`src/rtl/bcs_pkg.sv`:
```
// Shared definitions for the serial bit-compare-slice controller.
package bcs_pkg;

  typedef enum logic [1:0] {
    S_IDLE = 2'd0,
    S_RUN  = 2'd1,
    S_DONE = 2'd2
  } state_e;

  // Bits needed to index WIDTH positions; the counter uses one more bit so it can hold WIDTH itself.
  function automatic int clog2_w(input int w);
    int r;
    r = 0;
    while ((1 << r) < w) r++;
    return r;
  endfunction

endpackage

```
`src/rtl/bcs_serial_compare_ctrl_if.sv`:
```
// Requester-side bus: start/operands in, busy/done/result out.
interface bcs_serial_compare_ctrl_if
  import bcs_pkg::*;
#(
  parameter int WIDTH = 8
);
  localparam int CW = clog2_w(WIDTH) + 1;

  logic             start;
  logic [WIDTH-1:0] a_in;
  logic [WIDTH-1:0] b_in;
  logic             busy;
  logic             done;
  logic             eq;
  logic             gt;
  logic             lt;
  logic [CW-1:0]    bits_used;

  modport master (
    output start, a_in, b_in,
    input  busy, done, eq, gt, lt, bits_used
  );

  modport slave (
    input  start, a_in, b_in,
    output busy, done, eq, gt, lt, bits_used
  );
endinterface

```
`src/rtl/bcs_cell.sv`:
```
// One bit-compare slice: folds a single bit pair into the running equal/greater state.
module bcs_cell (
  input  logic a_i,
  input  logic b_i,
  input  logic e0_i,
  input  logic g0_i,
  output logic e1_o,
  output logic g1_o
);
  assign e1_o = e0_i & ~(a_i ^ b_i);
  assign g1_o = g0_i | (e0_i & a_i & ~b_i);
endmodule

```
`src/rtl/bcs_serial_compare_ctrl.sv`:
```
// MSB-first serial magnitude comparator: one bcs_cell stepped over the operands with registered e/g.
module bcs_serial_compare_ctrl
  import bcs_pkg::*;
#(
  parameter int WIDTH      = 8,
  parameter bit EARLY_EXIT = 1'b1
) (
  input logic                      clk,
  input logic                      rst,
  bcs_serial_compare_ctrl_if.slave bus
);
  localparam int IW = clog2_w(WIDTH);
  localparam int CW = IW + 1;

  state_e           state_q;
  logic [WIDTH-1:0] a_q;
  logic [WIDTH-1:0] b_q;
  logic [IW-1:0]    idx_q;
  logic [CW-1:0]    cnt_q;
  logic [CW-1:0]    cnt_d;
  logic             e_q;
  logic             g_q;
  logic             e_d;
  logic             g_d;
  logic             last_bit;

  logic             busy_q;
  logic             done_q;
  logic             eq_q;
  logic             gt_q;
  logic             lt_q;
  logic [CW-1:0]    bits_q;

  bcs_cell u_cell (
    .a_i  (a_q[idx_q]),
    .b_i  (b_q[idx_q]),
    .e0_i (e_q),
    .g0_i (g_q),
    .e1_o (e_d),
    .g1_o (g_d)
  );

  assign cnt_d    = (cnt_q == CW'(WIDTH)) ? cnt_q : cnt_q + CW'(1);
  // Once e drops the remaining lower bits cannot change the outcome.
  assign last_bit = (idx_q == '0) || (EARLY_EXIT && !e_d);

  always_ff @(posedge clk) begin
    if (rst) begin
      state_q <= S_IDLE;
      a_q     <= '0;
      b_q     <= '0;
      idx_q   <= '0;
      cnt_q   <= '0;
      e_q     <= 1'b0;
      g_q     <= 1'b0;
      busy_q  <= 1'b0;
      done_q  <= 1'b0;
      eq_q    <= 1'b0;
      gt_q    <= 1'b0;
      lt_q    <= 1'b0;
      bits_q  <= '0;
    end else begin
      done_q <= 1'b0;
      case (state_q)
        S_IDLE: begin
          if (bus.start) begin
            state_q <= S_RUN;
            busy_q  <= 1'b1;
            a_q     <= bus.a_in;
            b_q     <= bus.b_in;
            idx_q   <= IW'(WIDTH - 1);
            cnt_q   <= '0;
            e_q     <= 1'b1;
            g_q     <= 1'b0;
          end
        end
        S_RUN: begin
          e_q   <= e_d;
          g_q   <= g_d;
          cnt_q <= cnt_d;
          if (idx_q != '0) idx_q <= idx_q - IW'(1);
          // Result registers take the slice output directly so they match e/g on DONE entry.
          if (last_bit) begin
            state_q <= S_DONE;
            done_q  <= 1'b1;
            eq_q    <= e_d;
            gt_q    <= g_d;
            lt_q    <= ~e_d & ~g_d;
            bits_q  <= cnt_d;
          end
        end
        S_DONE: begin
          state_q <= S_IDLE;
          busy_q  <= 1'b0;
        end
        default: begin
          state_q <= S_IDLE;
          busy_q  <= 1'b0;
        end
      endcase
    end
  end

  assign bus.busy      = busy_q;
  assign bus.done      = done_q;
  assign bus.eq        = eq_q;
  assign bus.gt        = gt_q;
  assign bus.lt        = lt_q;
  assign bus.bits_used = bits_q;

endmodule

```
`src/flat_wrapper.sv`:
```
// flat-port wrapper written by rule: the top's interface ports become plain ports
module bcs_serial_compare_ctrl_flat import bcs_pkg::*;
#(
  parameter int WIDTH      = 8,
  parameter bit EARLY_EXIT = 1'b1
)
  (clk, rst, bus_start, bus_a_in, bus_b_in, bus_busy, bus_done, bus_eq, bus_gt, bus_lt, bus_bits_used);
  bcs_serial_compare_ctrl_if #(.WIDTH(WIDTH)) bus_i ();
  input logic clk;
  input logic rst;
  input wire logic [$bits(bus_i.start)-1:0] bus_start;
  input wire logic [$bits(bus_i.a_in)-1:0] bus_a_in;
  input wire logic [$bits(bus_i.b_in)-1:0] bus_b_in;
  output wire logic [$bits(bus_i.busy)-1:0] bus_busy;
  output wire logic [$bits(bus_i.done)-1:0] bus_done;
  output wire logic [$bits(bus_i.eq)-1:0] bus_eq;
  output wire logic [$bits(bus_i.gt)-1:0] bus_gt;
  output wire logic [$bits(bus_i.lt)-1:0] bus_lt;
  output wire logic [$bits(bus_i.bits_used)-1:0] bus_bits_used;
  assign bus_i.start = bus_start;
  assign bus_i.a_in = bus_a_in;
  assign bus_i.b_in = bus_b_in;
  assign bus_busy = bus_i.busy;
  assign bus_done = bus_i.done;
  assign bus_eq = bus_i.eq;
  assign bus_gt = bus_i.gt;
  assign bus_lt = bus_i.lt;
  assign bus_bits_used = bus_i.bits_used;
  bcs_serial_compare_ctrl #(.WIDTH(WIDTH), .EARLY_EXIT(EARLY_EXIT)) u_core (.clk(clk), .rst(rst), .bus(bus_i));
endmodule
```
`config.mk`:
```
export PLATFORM = ihp-sg13g2
export DESIGN_NAME = bcs_serial_compare_ctrl_flat
export DESIGN_NICKNAME = d
export VERILOG_FILES = /design/src/rtl/bcs_pkg.sv /design/src/rtl/bcs_serial_compare_ctrl_if.sv /design/src/rtl/bcs_cell.sv /design/src/rtl/bcs_serial_compare_ctrl.sv /design/src/flat_wrapper.sv
export SDC_FILE = /design/constraint.sdc
export NUM_CORES = 1
export LEC_CHECK = 0
export BUFFER_PORTS_ARGS = -buffer_cell sg13g2_buf_2
export CAP_MARGIN = 20
export CORE_AREA = 22 22 96 154
export DETAILED_ROUTE_END_ITERATION = 16
export DIE_AREA = 0 0 118 176
export PLACE_DENSITY = 0.59
export SLEW_MARGIN = 40
export SYNTH_ARGS = -nofsm -noshare
export SYNTH_HDL_FRONTEND = slang
export SYNTH_HIERARCHICAL = 1
export SYNTH_SLANG_ARGS = --single-unit
```
`constraint.sdc`:
```
create_clock -name clk -period 4.5 [get_ports clk]
set_input_delay 0.45 -clock clk [delete_from_list [all_inputs] [get_ports clk]]
set_output_delay 0.45 -clock clk [all_outputs]
set_load 0.005 [all_outputs]
```
==> run metrics, run 1 <==
via count=1279; crit-path leading delay family=multiplexers; pwr/cell area=180.3 nW/um^2; CP Max Fanout=8; Slew @ Worst Pin=447.5 ps; Final Hold Fails=0; # Taps=0; P_leak=363.0 nW; Hold Slack=297.8 ps; maximum VDD drop=980.6 uV; largest net degree at the start of global routing=9; Mapped Area=3260 sq um; number of synthesized register bits=36; initial antenna violation count=0; RSZ-0062 raised after global routing=no; Syn Area/Cell=18.63 sq um; first-pass GRT wire length=8539 um; Starting Density=0.3432; Via-to-Cell Ratio=5.116; drt first-iter violations=72; Metal2 WL=3186 um; Synth Instances=175; routed wl Metal4=143 um; Layout fillers=633; Total Wirelength=5326 um; Synth Flop Type=dfrbpq_1; CP Data Required Time=4610 ps; total CTS buffers=9; router iterations before antenna repair=4; Setup crit end kind=flip-flop; Sink Count=36; Seq/Total Area, Yosys=0.5409; crit path time final=1909 ps; clk root buf=buf_4; CP most frequent cell=mux2_1; Combinational Power Share=0.100; input/output buffers=27; H-tree levels=3; final slew viol count=0; HPWL after DPL=4243 um; CP arrival=2020 ps; WS Path Type=flip-flop to flip-flop; Synth-to-Final Area Change=16.64%; CTS hold repair buffers=0; commonest cells after routing, fill and taps aside=36 x dfrbpq_1, 36 x tiehi, 34 x nand2_1; Reg power frac=0.680; clock power share=0.221; Clock Tree Buf Depth=2; RD Place Congestion=0.5008; Routed Antenna Nets=0; number of diodes=0; TNS Setup=0 ps; crit-path cells=buf_1 -> mux4_1 -> mux2_1 -> xnor2_1 -> and2_1 -> inv_1 -> o21ai_1 -> mux2_1 -> nor2b_1; post-CTS setup buffers=0; DRC=0; Setup violations, final=0; Die Area=20770 sq um; Post-Route Skew=3.018 ps; switching part of the total=0.1731; GR Util All Layers=0.03942; CTS tree=done; f_max=523.9 MHz; max-fanout violation count=0; CP bufs+invs=2; Core Area=9500 sq um; clock latency on the worst-skew pair=230 ps; MaxCap Viol Count=0; I/O pin count=28; post-cts resize count=0; CP max stage delay=370 ps; DR top layer=Metal4; fin crit share=0.4241; vias in the first global route=1385; clock-pin slew on the worst setup and hold paths=40 ps; run status=finished, final reports clean; die width=118 um; Tot Pwr=0.6855 mW; worst hold-check path type=flip-flop to flip-flop; P_int=0.5665 mW; Yosys cell types=26; routed length per placed instance=21.30 um; share of post-route cells with drive strength above 1=0.1600; switching power=0.1186 mW; GRT overflow=0; Worst path slowest cell=o21ai_1; startpoint types=flip-flop; Max-slew headroom=0.8215; row count=34; chip height=176 um; Nets=267; DR WL Metal3=1996 um; YS warnings=5
==> cell families after synthesis <==
kind of cell              count (synthesis)  synth area share
buffers and inverters                    13           0.06066
AOI/OAI and AO/OA                        32           0.09286
and+or+nand+nor                          77            0.1931
xor gates and xnor gates                  3           0.01336
DFF                                      36            0.5409
muxes                                    13           0.09684
other                                     1          0.002226
==> routing by layer <==
layer / up-vias / GRT usage
Metal1: 736 / -
Metal4: 0 / 0
Metal2: 531 / 0.1124
Metal5: - / 0
Metal3: 12 / 0.05288
==> state kept, by name (all words and copies together) (netlist names) <==
| signal | cells |
|---|---|
| u_core/a_q | 8 |
| u_core/b_q | 8 |
| u_core/bus.bits_used | 4 |
| u_core/cnt_q | 4 |
| u_core/idx_q | 3 |
| u_core/state_q | 2 |
| u_core/bus.busy | 1 |
| u_core/bus.done | 1 |
| u_core/bus.eq | 1 |
| u_core/bus.gt | 1 |
| u_core/bus.lt | 1 |
| u_core/e_q | 1 |
| u_core/g_q | 1 |
==> power groups by stage <==
stage	Clock, mW	Sequential [mW]	Combinational, mW
detailed placement	0	0.471	0.0684
finish	0.151	0.466	0.0682
global route	0.170	0.467	0.0763
floorplan	0	0.468	0.0607
CTS	0.156	0.466	0.0686
global placement	0	0.471	0.0674
==> cells in the mapped netlist, drive strengths merged, types with 2 or more instances <==
cell     n  area (sq um)
mux2     9         163.3
dfrbpq  36          1764
o21ai    5         45.36
a22oi    7         75.94
nor3     6         61.69
nand2b   4         36.29
and2     3         27.22
nand3    2         18.14
inv      3         16.33
nor2    17         123.4
buf     10         181.4
mux4     4         152.4
a21oi   20         181.4
nand2   35         257.6
xnor2    3         43.55
nor2b    8         79.83
==> worst min-delay path: stages, from the launching register on <==
cell and delay, ps:
dfrbpq_1 180, nand2_1 40, a21oi_1 50
==> final timing paths <==
path                                       from  slack (ps)  depth (start not counted)                 endpoint
worst max-delay path            u_core/idx_q[0]        2590                          9  u_core/bus.bits_used[3]
worst max register to register  u_core/idx_q[0]        2590                          9  u_core/bus.bits_used[3]
worst min register to register    u_core/b_q[2]         300                          2            u_core/b_q[2]
worst min-delay path              u_core/b_q[2]         300                          2            u_core/b_q[2]
==> through the flow <==
step	cell area, sq um	cells	setup slack (ps)	util
2_1_floorplan	3514	210	3089	-
3_3_place_gp	3651	237	2645	0.3843
3_5_place_dp	3651	237	2588	0.3843
4_1_cts	3803	250	2575	0.4003
5_1_grt	3803	250	2471	0.4003
6_report	3803	250	2591	0.4003
==> final cells by class <==
cell class / count / area, sq um / area share
inverter: 3 / 16.33 / 0.004294
multi-input combinational: 125 / 1292 / 0.3397
clock inverter: 4 / 21.77 / 0.005725
timing repair buffer: 37 / 317.5 / 0.08349
tie: 36 / 261.3 / 0.06870
clock buffer: 9 / 130.6 / 0.03435
sequential: 36 / 1764 / 0.4637
Note: power is estimated with default switching activity, not from simulation.
==> inputs of run 2 (changes only) <==
Settings changed: PLACE_DENSITY 0.59 to 0.61.
Clock period 4.5 ns to 1.7 ns, I/O delays scaled along.
==> run 2 against run 1 <==
Wire length increased by 2.0%. Final cell count increased by 0.80%. Non-clock buffer count increased by 2. Critical path depth unchanged. Critical path type unchanged. Highest routed layer unchanged.
==> run metrics, run 2 (synthesis results as in run 1) <==
RSZ-0062 raised after global routing=no; number of diodes=0 (unchanged); Final Non-Filler Cells=252 (+0.80%); FF-to-FF End=u_core/bus.gt; Largest regs=u_core/a_q: 8 flops, u_core/b_q: 8 flops; run status=finished, final reports clean; Final Hold Fails=0 (unchanged); routed length per placed instance=21.56 um (+1.2%); Core Util, Final=0.4020 (+0.001718); Core Area=9500 sq um (unchanged); Setup violations, final=0 (unchanged); vias in the first global route=1374 (-0.79%); CP most frequent cell=mux2_1; Clock Tree Buf Depth=2 (unchanged); drt first-iter violations=101 (+40%); placed cell area=3667 sq um (+0.45%); Metal2 WL=3473 um (+9.0%); row count=34 (unchanged); HPWL after DPL=4418 um (+4.1%); Slew @ Worst Pin=337.8 ps (-109.7 ps); chip height=176 um (unchanged); crit-path cells=mux4_1 -> mux2_1 -> xnor2_1 -> and2_1 -> inv_1 -> o21ai_1 -> buf_2 -> mux2_1 -> nor2b_1; Starting Density=0.3432 (unchanged); P_leak=362.9 nW (about the same); maximum VDD drop=3651 uV (+270%); post-CTS setup buffers=0 (unchanged); I/O pin count=28 (unchanged); Total Wirelength=5433 um (+2.0%); router iterations before antenna repair=4 (unchanged); initial antenna violation count=0 (unchanged); CTS hold repair buffers=0 (unchanged); Routed Antenna Nets=0 (unchanged); GR Util All Layers=0.04067 (+0.001243); clock-pin slew on the worst setup and hold paths=40 ps (about the same); DP Cell Count=239 (+0.84%); clock latency on the worst-skew pair=220 ps (about the same); max-fanout violation count=0 (unchanged); worst hold-check path type=input port to flip-flop; GRT overflow=0 (unchanged); largest net degree at the start of global routing=9 (unchanged); via count=1301 (+1.7%); input/output buffers=27 (unchanged); CP max stage delay=300 ps (-70 ps); clk root buf=buf_4; H-tree levels=3 (unchanged); Worst path slowest cell=dfrbpq_1; DR WL Metal3=1862 um (-6.7%); f_max=630.6 MHz (+20%); hold path depth=3 (+1); WS Path Type=flip-flop to flip-flop; HP Start=bus_b_in[2]; CP Data Required Time=1810 ps (-2800 ps); DRC=0 (unchanged); CTS tree=done; Place WS=131.7 ps (-2456 ps); # Taps=0 (unchanged); Via-to-Cell Ratio=5.163 (+0.91%); Hold Slack=116.6 ps (-181.2 ps); die width=118 um (unchanged); setup ws final=114.3 ps (-2477 ps); crit path time final=1586 ps (-322.9 ps); design area=3819 sq um (+0.43%); pwr/cell area=474.8 nW/um^2 (+160%); commonest cells after routing, fill and taps aside=36 x dfrbpq_1, 36 x tiehi, 34 x nand2_1; TNS Setup=0 ps (unchanged); crit-path leading delay family=multiplexers; CP arrival=1690 ps (-330 ps); Hold Crit Endpoint=u_core/b_q[2]; MaxCap Viol Count=0 (unchanged); Synth-to-Final Area Change=17.14%; Tot Pwr=1.813 mW (+160%); final slew viol count=0 (unchanged); share of post-route cells with drive strength above 1=0.1627 (+0.002698); Setup crit end kind=flip-flop; total CTS buffers=9 (unchanged); worst r2r src=u_core/idx_q[0]; Nets=269 (+0.75%); r2r setup slk=110 ps (-2480 ps); Max-slew headroom=0.8653 (+0.04376); Die Area=20770 sq um (unchanged); post-cts resize count=0 (unchanged); CP Max Fanout=7 (-1); Post-Route Skew=4.529 ps (+1.511 ps); Sink Count=36 (unchanged); R2R depth=9 (unchanged); RD Place Congestion=0.4913 (-1.9%); CP bufs+invs=2 (unchanged); routed wl Metal4=98 um (-31%); first-pass GRT wire length=8740 um (+2.4%); fin crit share=0.9328 (+0.5086); startpoint types=flip-flop
run 2: cell types whose count changed in the layout (fill, tap and decap cells not counted), sizes merged:
cell / change
buf: +2
run 2: worst register-to-register path: stages, from the launching register on:
cell and delay, ps:
dfrbpq_1 300, mux4_1 280, mux2_1 140, xnor2_1 70, and2_1 120, inv_1 40
o21ai_1 110, buf_2 160, mux2_1 180, nor2b_1 70
run 2: layout make-up:
class                           count  area [sq um]
Timing Repair Buffer               39         333.9
Inverter                            3         16.33
Clock buffer                        9         130.6
Sequential cell                    36          1764
Fill cell                         625          5681
Multi-Input combinational cell    125          1292
Tie cell                           36         261.3
Clock inverter                      4         21.77
run 2: how the worst max path moves through the flow:
stage,startpoint,end,slack (ps),depth (start not counted)
floorplan,u_core/idx_q[0],u_core/bus.gt,290,10
global placement,u_core/idx_q[0],u_core/bus.bits_used[2],170,9
detailed placement,u_core/idx_q[0],u_core/bus.gt,130,9
CTS,u_core/idx_q[0],u_core/bus.gt,120,9
global route,u_core/idx_q[0],u_core/bus.gt,40,9
finish,u_core/idx_q[0],u_core/bus.gt,110,9
run 2: per-layer routing:
layer   track usage  vias up  share of wire
Metal3      0.04890       12           0.34
Metal2       0.1235      547           0.64
Metal5            0        -              0
Metal4            0        0          0.018
Metal1            -      742              -
run 2: where the power goes:
| part | internal, mW | switching [mW] | total [mW] |
|---|---|---|---|
| combinational | 0.0931 | 0.0850 | 0.178 |
| clock | 0.201 | 0.196 | 0.397 |
| sequential | 1.21 | 0.0310 | 1.24 |
==> inputs of run 3 (changes only) <==
Settings changed: BUFFER_PORTS_ARGS -buffer_cell sg13g2_buf_2 to -buffer_cell sg13g2_buf_4, CORE_AREA 22 22 96 154 to 22 22 99 159, DIE_AREA 0 0 118 176 to 0 0 121 181, PLACE_DENSITY 0.61 to 0.6, SYNTH_HIERARCHICAL 1 to default.
==> run 3 against run 2 <==
Worst setup slack improved by 130 ps. Clock skew decreased by 2.3 ps. Via count increased by 17%. Sequential share of layout area decreased by 4.3 points. Highest routed layer unchanged. Maximum frequency increased by 8.6%. Count of clock-buffer cells in the layout unchanged. Final cell count increased by 12%. Register-to-register slack improved by 130 ps.
==> run metrics, run 3 <==
run status=finished, final reports clean; clock latency on the worst-skew pair=220 ps (about the same); Final Hold Fails=0 (unchanged); CP Max Fanout=7 (unchanged); max-fanout violation count=0 (unchanged); WS Path Type=flip-flop to flip-flop; Setup violations, final=0 (unchanged); R2R depth=6 (-3); final slew viol count=0 (unchanged); via count=1516 (+17%); Setup crit end kind=flip-flop; combined area of the multi-input logic cells=1522 sq um (+18%); Die Area=21900 sq um (+5.5%); Starting Density=0.3337 (-0.009520); DP Cell Count=268 (+12%); Yosys cell types=29 (+12%); share of post-route cells with drive strength above 1=0.1530 (-0.009674); worst r2r src=u_core.idx_q[1]; crit path time final=1461 ps (-125.0 ps); top-area cell type share of the netlist area=0.5058 (-0.03518); post-CTS setup buffers=0 (unchanged); Hold Crit Endpoint=u_core.a_q[7]; GR Util All Layers=0.04263 (+0.001959); RSZ-0062 raised after global routing=no; hold path depth=2 (-1); clk root buf=buf_4; Synth Instances=205 (+17%); commonest cells after routing, fill and taps aside=40 x nand2_1, 36 x buf_4, 36 x dfrbpq_1, 36 x tiehi, 26 x a21oi_1; RD Place Congestion=0.4871 (-0.85%); CP Data Required Time=1800 ps (about the same); clock-pin slew on the worst setup and hold paths=40 ps (about the same); Max-slew headroom=0.8882 (+0.02291); CTS tree=done; Commonest cells post-synth=40 x nand2_1, 36 x dfrbpq_1, 26 x a21oi_1; FF+latch area=1764 sq um (unchanged); Tot Pwr=1.993 mW (+9.9%); initial antenna violation count=0 (unchanged); # Taps=0 (unchanged); MaxCap Viol Count=0 (unchanged); chip height=181 um (+2.8%); top cells by area, synth=dfrbpq_1 51%, nand2_1 8.3%, a21oi_1 6.8%, mux4_1 4.4%, xnor2_1 4.2%; vias in the first global route=1500 (+9.2%); Post-Route Skew=2.238 ps (-2.291 ps); GRT overflow=0 (unchanged); Via-to-Cell Ratio=5.395 (+4.5%); startpoint types=flip-flop; Final Non-Filler Cells=281 (+12%); Clock Tree Buf Depth=2 (unchanged); Core Util, Final=0.4033 (+0.001275); most common cell in the netlist=nand2_1; router iterations before antenna repair=4 (unchanged); Seq/Total Area, Yosys=0.5058 (-0.03518); HP Start=rst; DR top layer=Metal4; leading area contributor after synthesis=dfrbpq_1; r2r setup slk=240 ps (+130 ps); maximum VDD drop=5924 uV (+62%); CP arrival=1560 ps (-130 ps); DRC=0 (unchanged); Nets=298 (+11%); largest net degree at the start of global routing=9 (unchanged); Routed Antenna Nets=0 (unchanged); Sink Count=36 (unchanged); Total Wirelength=6252 um (+15%); pwr/cell area=472.8 nW/um^2 (-0.41%); worst hold-check path type=input port to flip-flop; Layout fillers=699 (+12%); FF-to-FF End=u_core.state_q[0]; f_max=684.6 MHz (+8.6%); input/output buffers=27 (unchanged); Metal2 WL=3921 um (+13%); Mapped Area=3487 sq um (+7.0%); fin crit share=0.8593 (-0.07353); Synth-to-Final Area Change=20.86%; post-cts resize count=0 (unchanged); I/O pin count=28 (unchanged); HPWL after DPL=5058 um (+14%); number of diodes=0 (unchanged); Largest regs=u_core.a_q: 8 flops, u_core.b_q: 8 flops; Syn Area/Cell=17.01 sq um (-8.7%); TNS Setup=0 ps (unchanged); Slew @ Worst Pin=280.3 ps (-57.43 ps); DR WL Metal3=2080 um (+12%); routed length per placed instance=22.25 um (+3.2%); die width=121 um (+2.5%); row count=36 (+5.9%); P_leak=399.7 nW (+10%); Synth Flop Type=dfrbpq_1; Core Area=10450 sq um (+10%); total CTS buffers=9 (unchanged); first-pass GRT wire length=9770 um (+12%); CTS hold repair buffers=0 (unchanged); routed wl Metal4=250 um (+160%); H-tree levels=3 (unchanged); drt first-iter violations=148 (+47%); Hold Slack=100.2 ps (-16.37 ps); YS warnings=1 (-4); commonest non-fill, non-tap cell in the layout=nand2_1; number of synthesized register bits=36 (unchanged)
==> run 3: changes by cell type in the layout (fill, tap and decap cells not counted), moves of 4 or more <==
cell     delta
buf_2      -27
buf_4      +27
mux2_1      -7
xnor2_1     +7
a21oi_1     +6
nand2_1     +6
o21ai_1     +4
==> run 3: kinds of logic (layout without fill, tap and decap cells) <==
logic type	after synthesis	after routing	synth area share
AND/OR/NAND/NOR	89	89	0.2123
AO/OA/AOI/OAI	46	46	0.1284
flip-flops	36	36	0.5058
buffers and inverters	17	58	0.05568
XOR/XNOR	10	10	0.04163
multiplexers	6	6	0.05411
other	1	36	0.002081
==> run 3: how the worst max path moves through the flow <==
stage,end,slack [ps],startpoint,cells past startpoint
detailed placement,u_core.state_q[0],250,u_core.idx_q[1],6
floorplan,u_core.bus.bits_used[3],560,u_core.idx_q[1],7
global placement,u_core.state_q[0],300,u_core.idx_q[1],6
global route,u_core.state_q[0],160,u_core.idx_q[1],6
finish,u_core.state_q[0],240,u_core.idx_q[1],6
CTS,u_core.state_q[0],250,u_core.idx_q[1],6
==> run 3: per-layer routing <==
metal	track usage	up-vias
Metal4	0	0
Metal1	-	845
Metal3	0.05051	39
Metal5	0	-
Metal2	0.1289	632
==> run 3: report_power, final <==
group	switching [mW]	internal, mW	total (mW)
combinational	0.143	0.160	0.303
sequential	0.0510	1.24	1.30
clock	0.193	0.201	0.394
total	0.388	1.60	1.99
==> run 3: layout make-up <==
| class | count | share of cell area |
|---|---|---|
| flip-flops and latches | 36 | 0.4184 |
| multi-input cells | 151 | 0.3612 |
| repair buffers | 40 | 0.1158 |
| tie cells | 36 | 0.06199 |
| clock buffers | 9 | 0.03099 |
| inverters | 5 | 0.006457 |
| clock inverters | 4 | 0.005166 |
==> run 3: per-stage QoR <==
step | instance area [sq um] | worst slack [ps]
2_1_floorplan | 3741 | 555.1
3_3_place_gp | 4062 | 299.7
3_5_place_dp | 4062 | 253.3
4_1_cts | 4215 | 249.5
5_1_grt | 4215 | 159.7
6_report | 4215 | 239.3
==> run 3: critical path, cell delays in order, from the launching register on <==
cell and delay, ps:
dfrbpq_1 220, buf_1 250, mux4_1 310, mux2_1 150, xnor2_1 140, nand4_1 170
a21oi_1 100
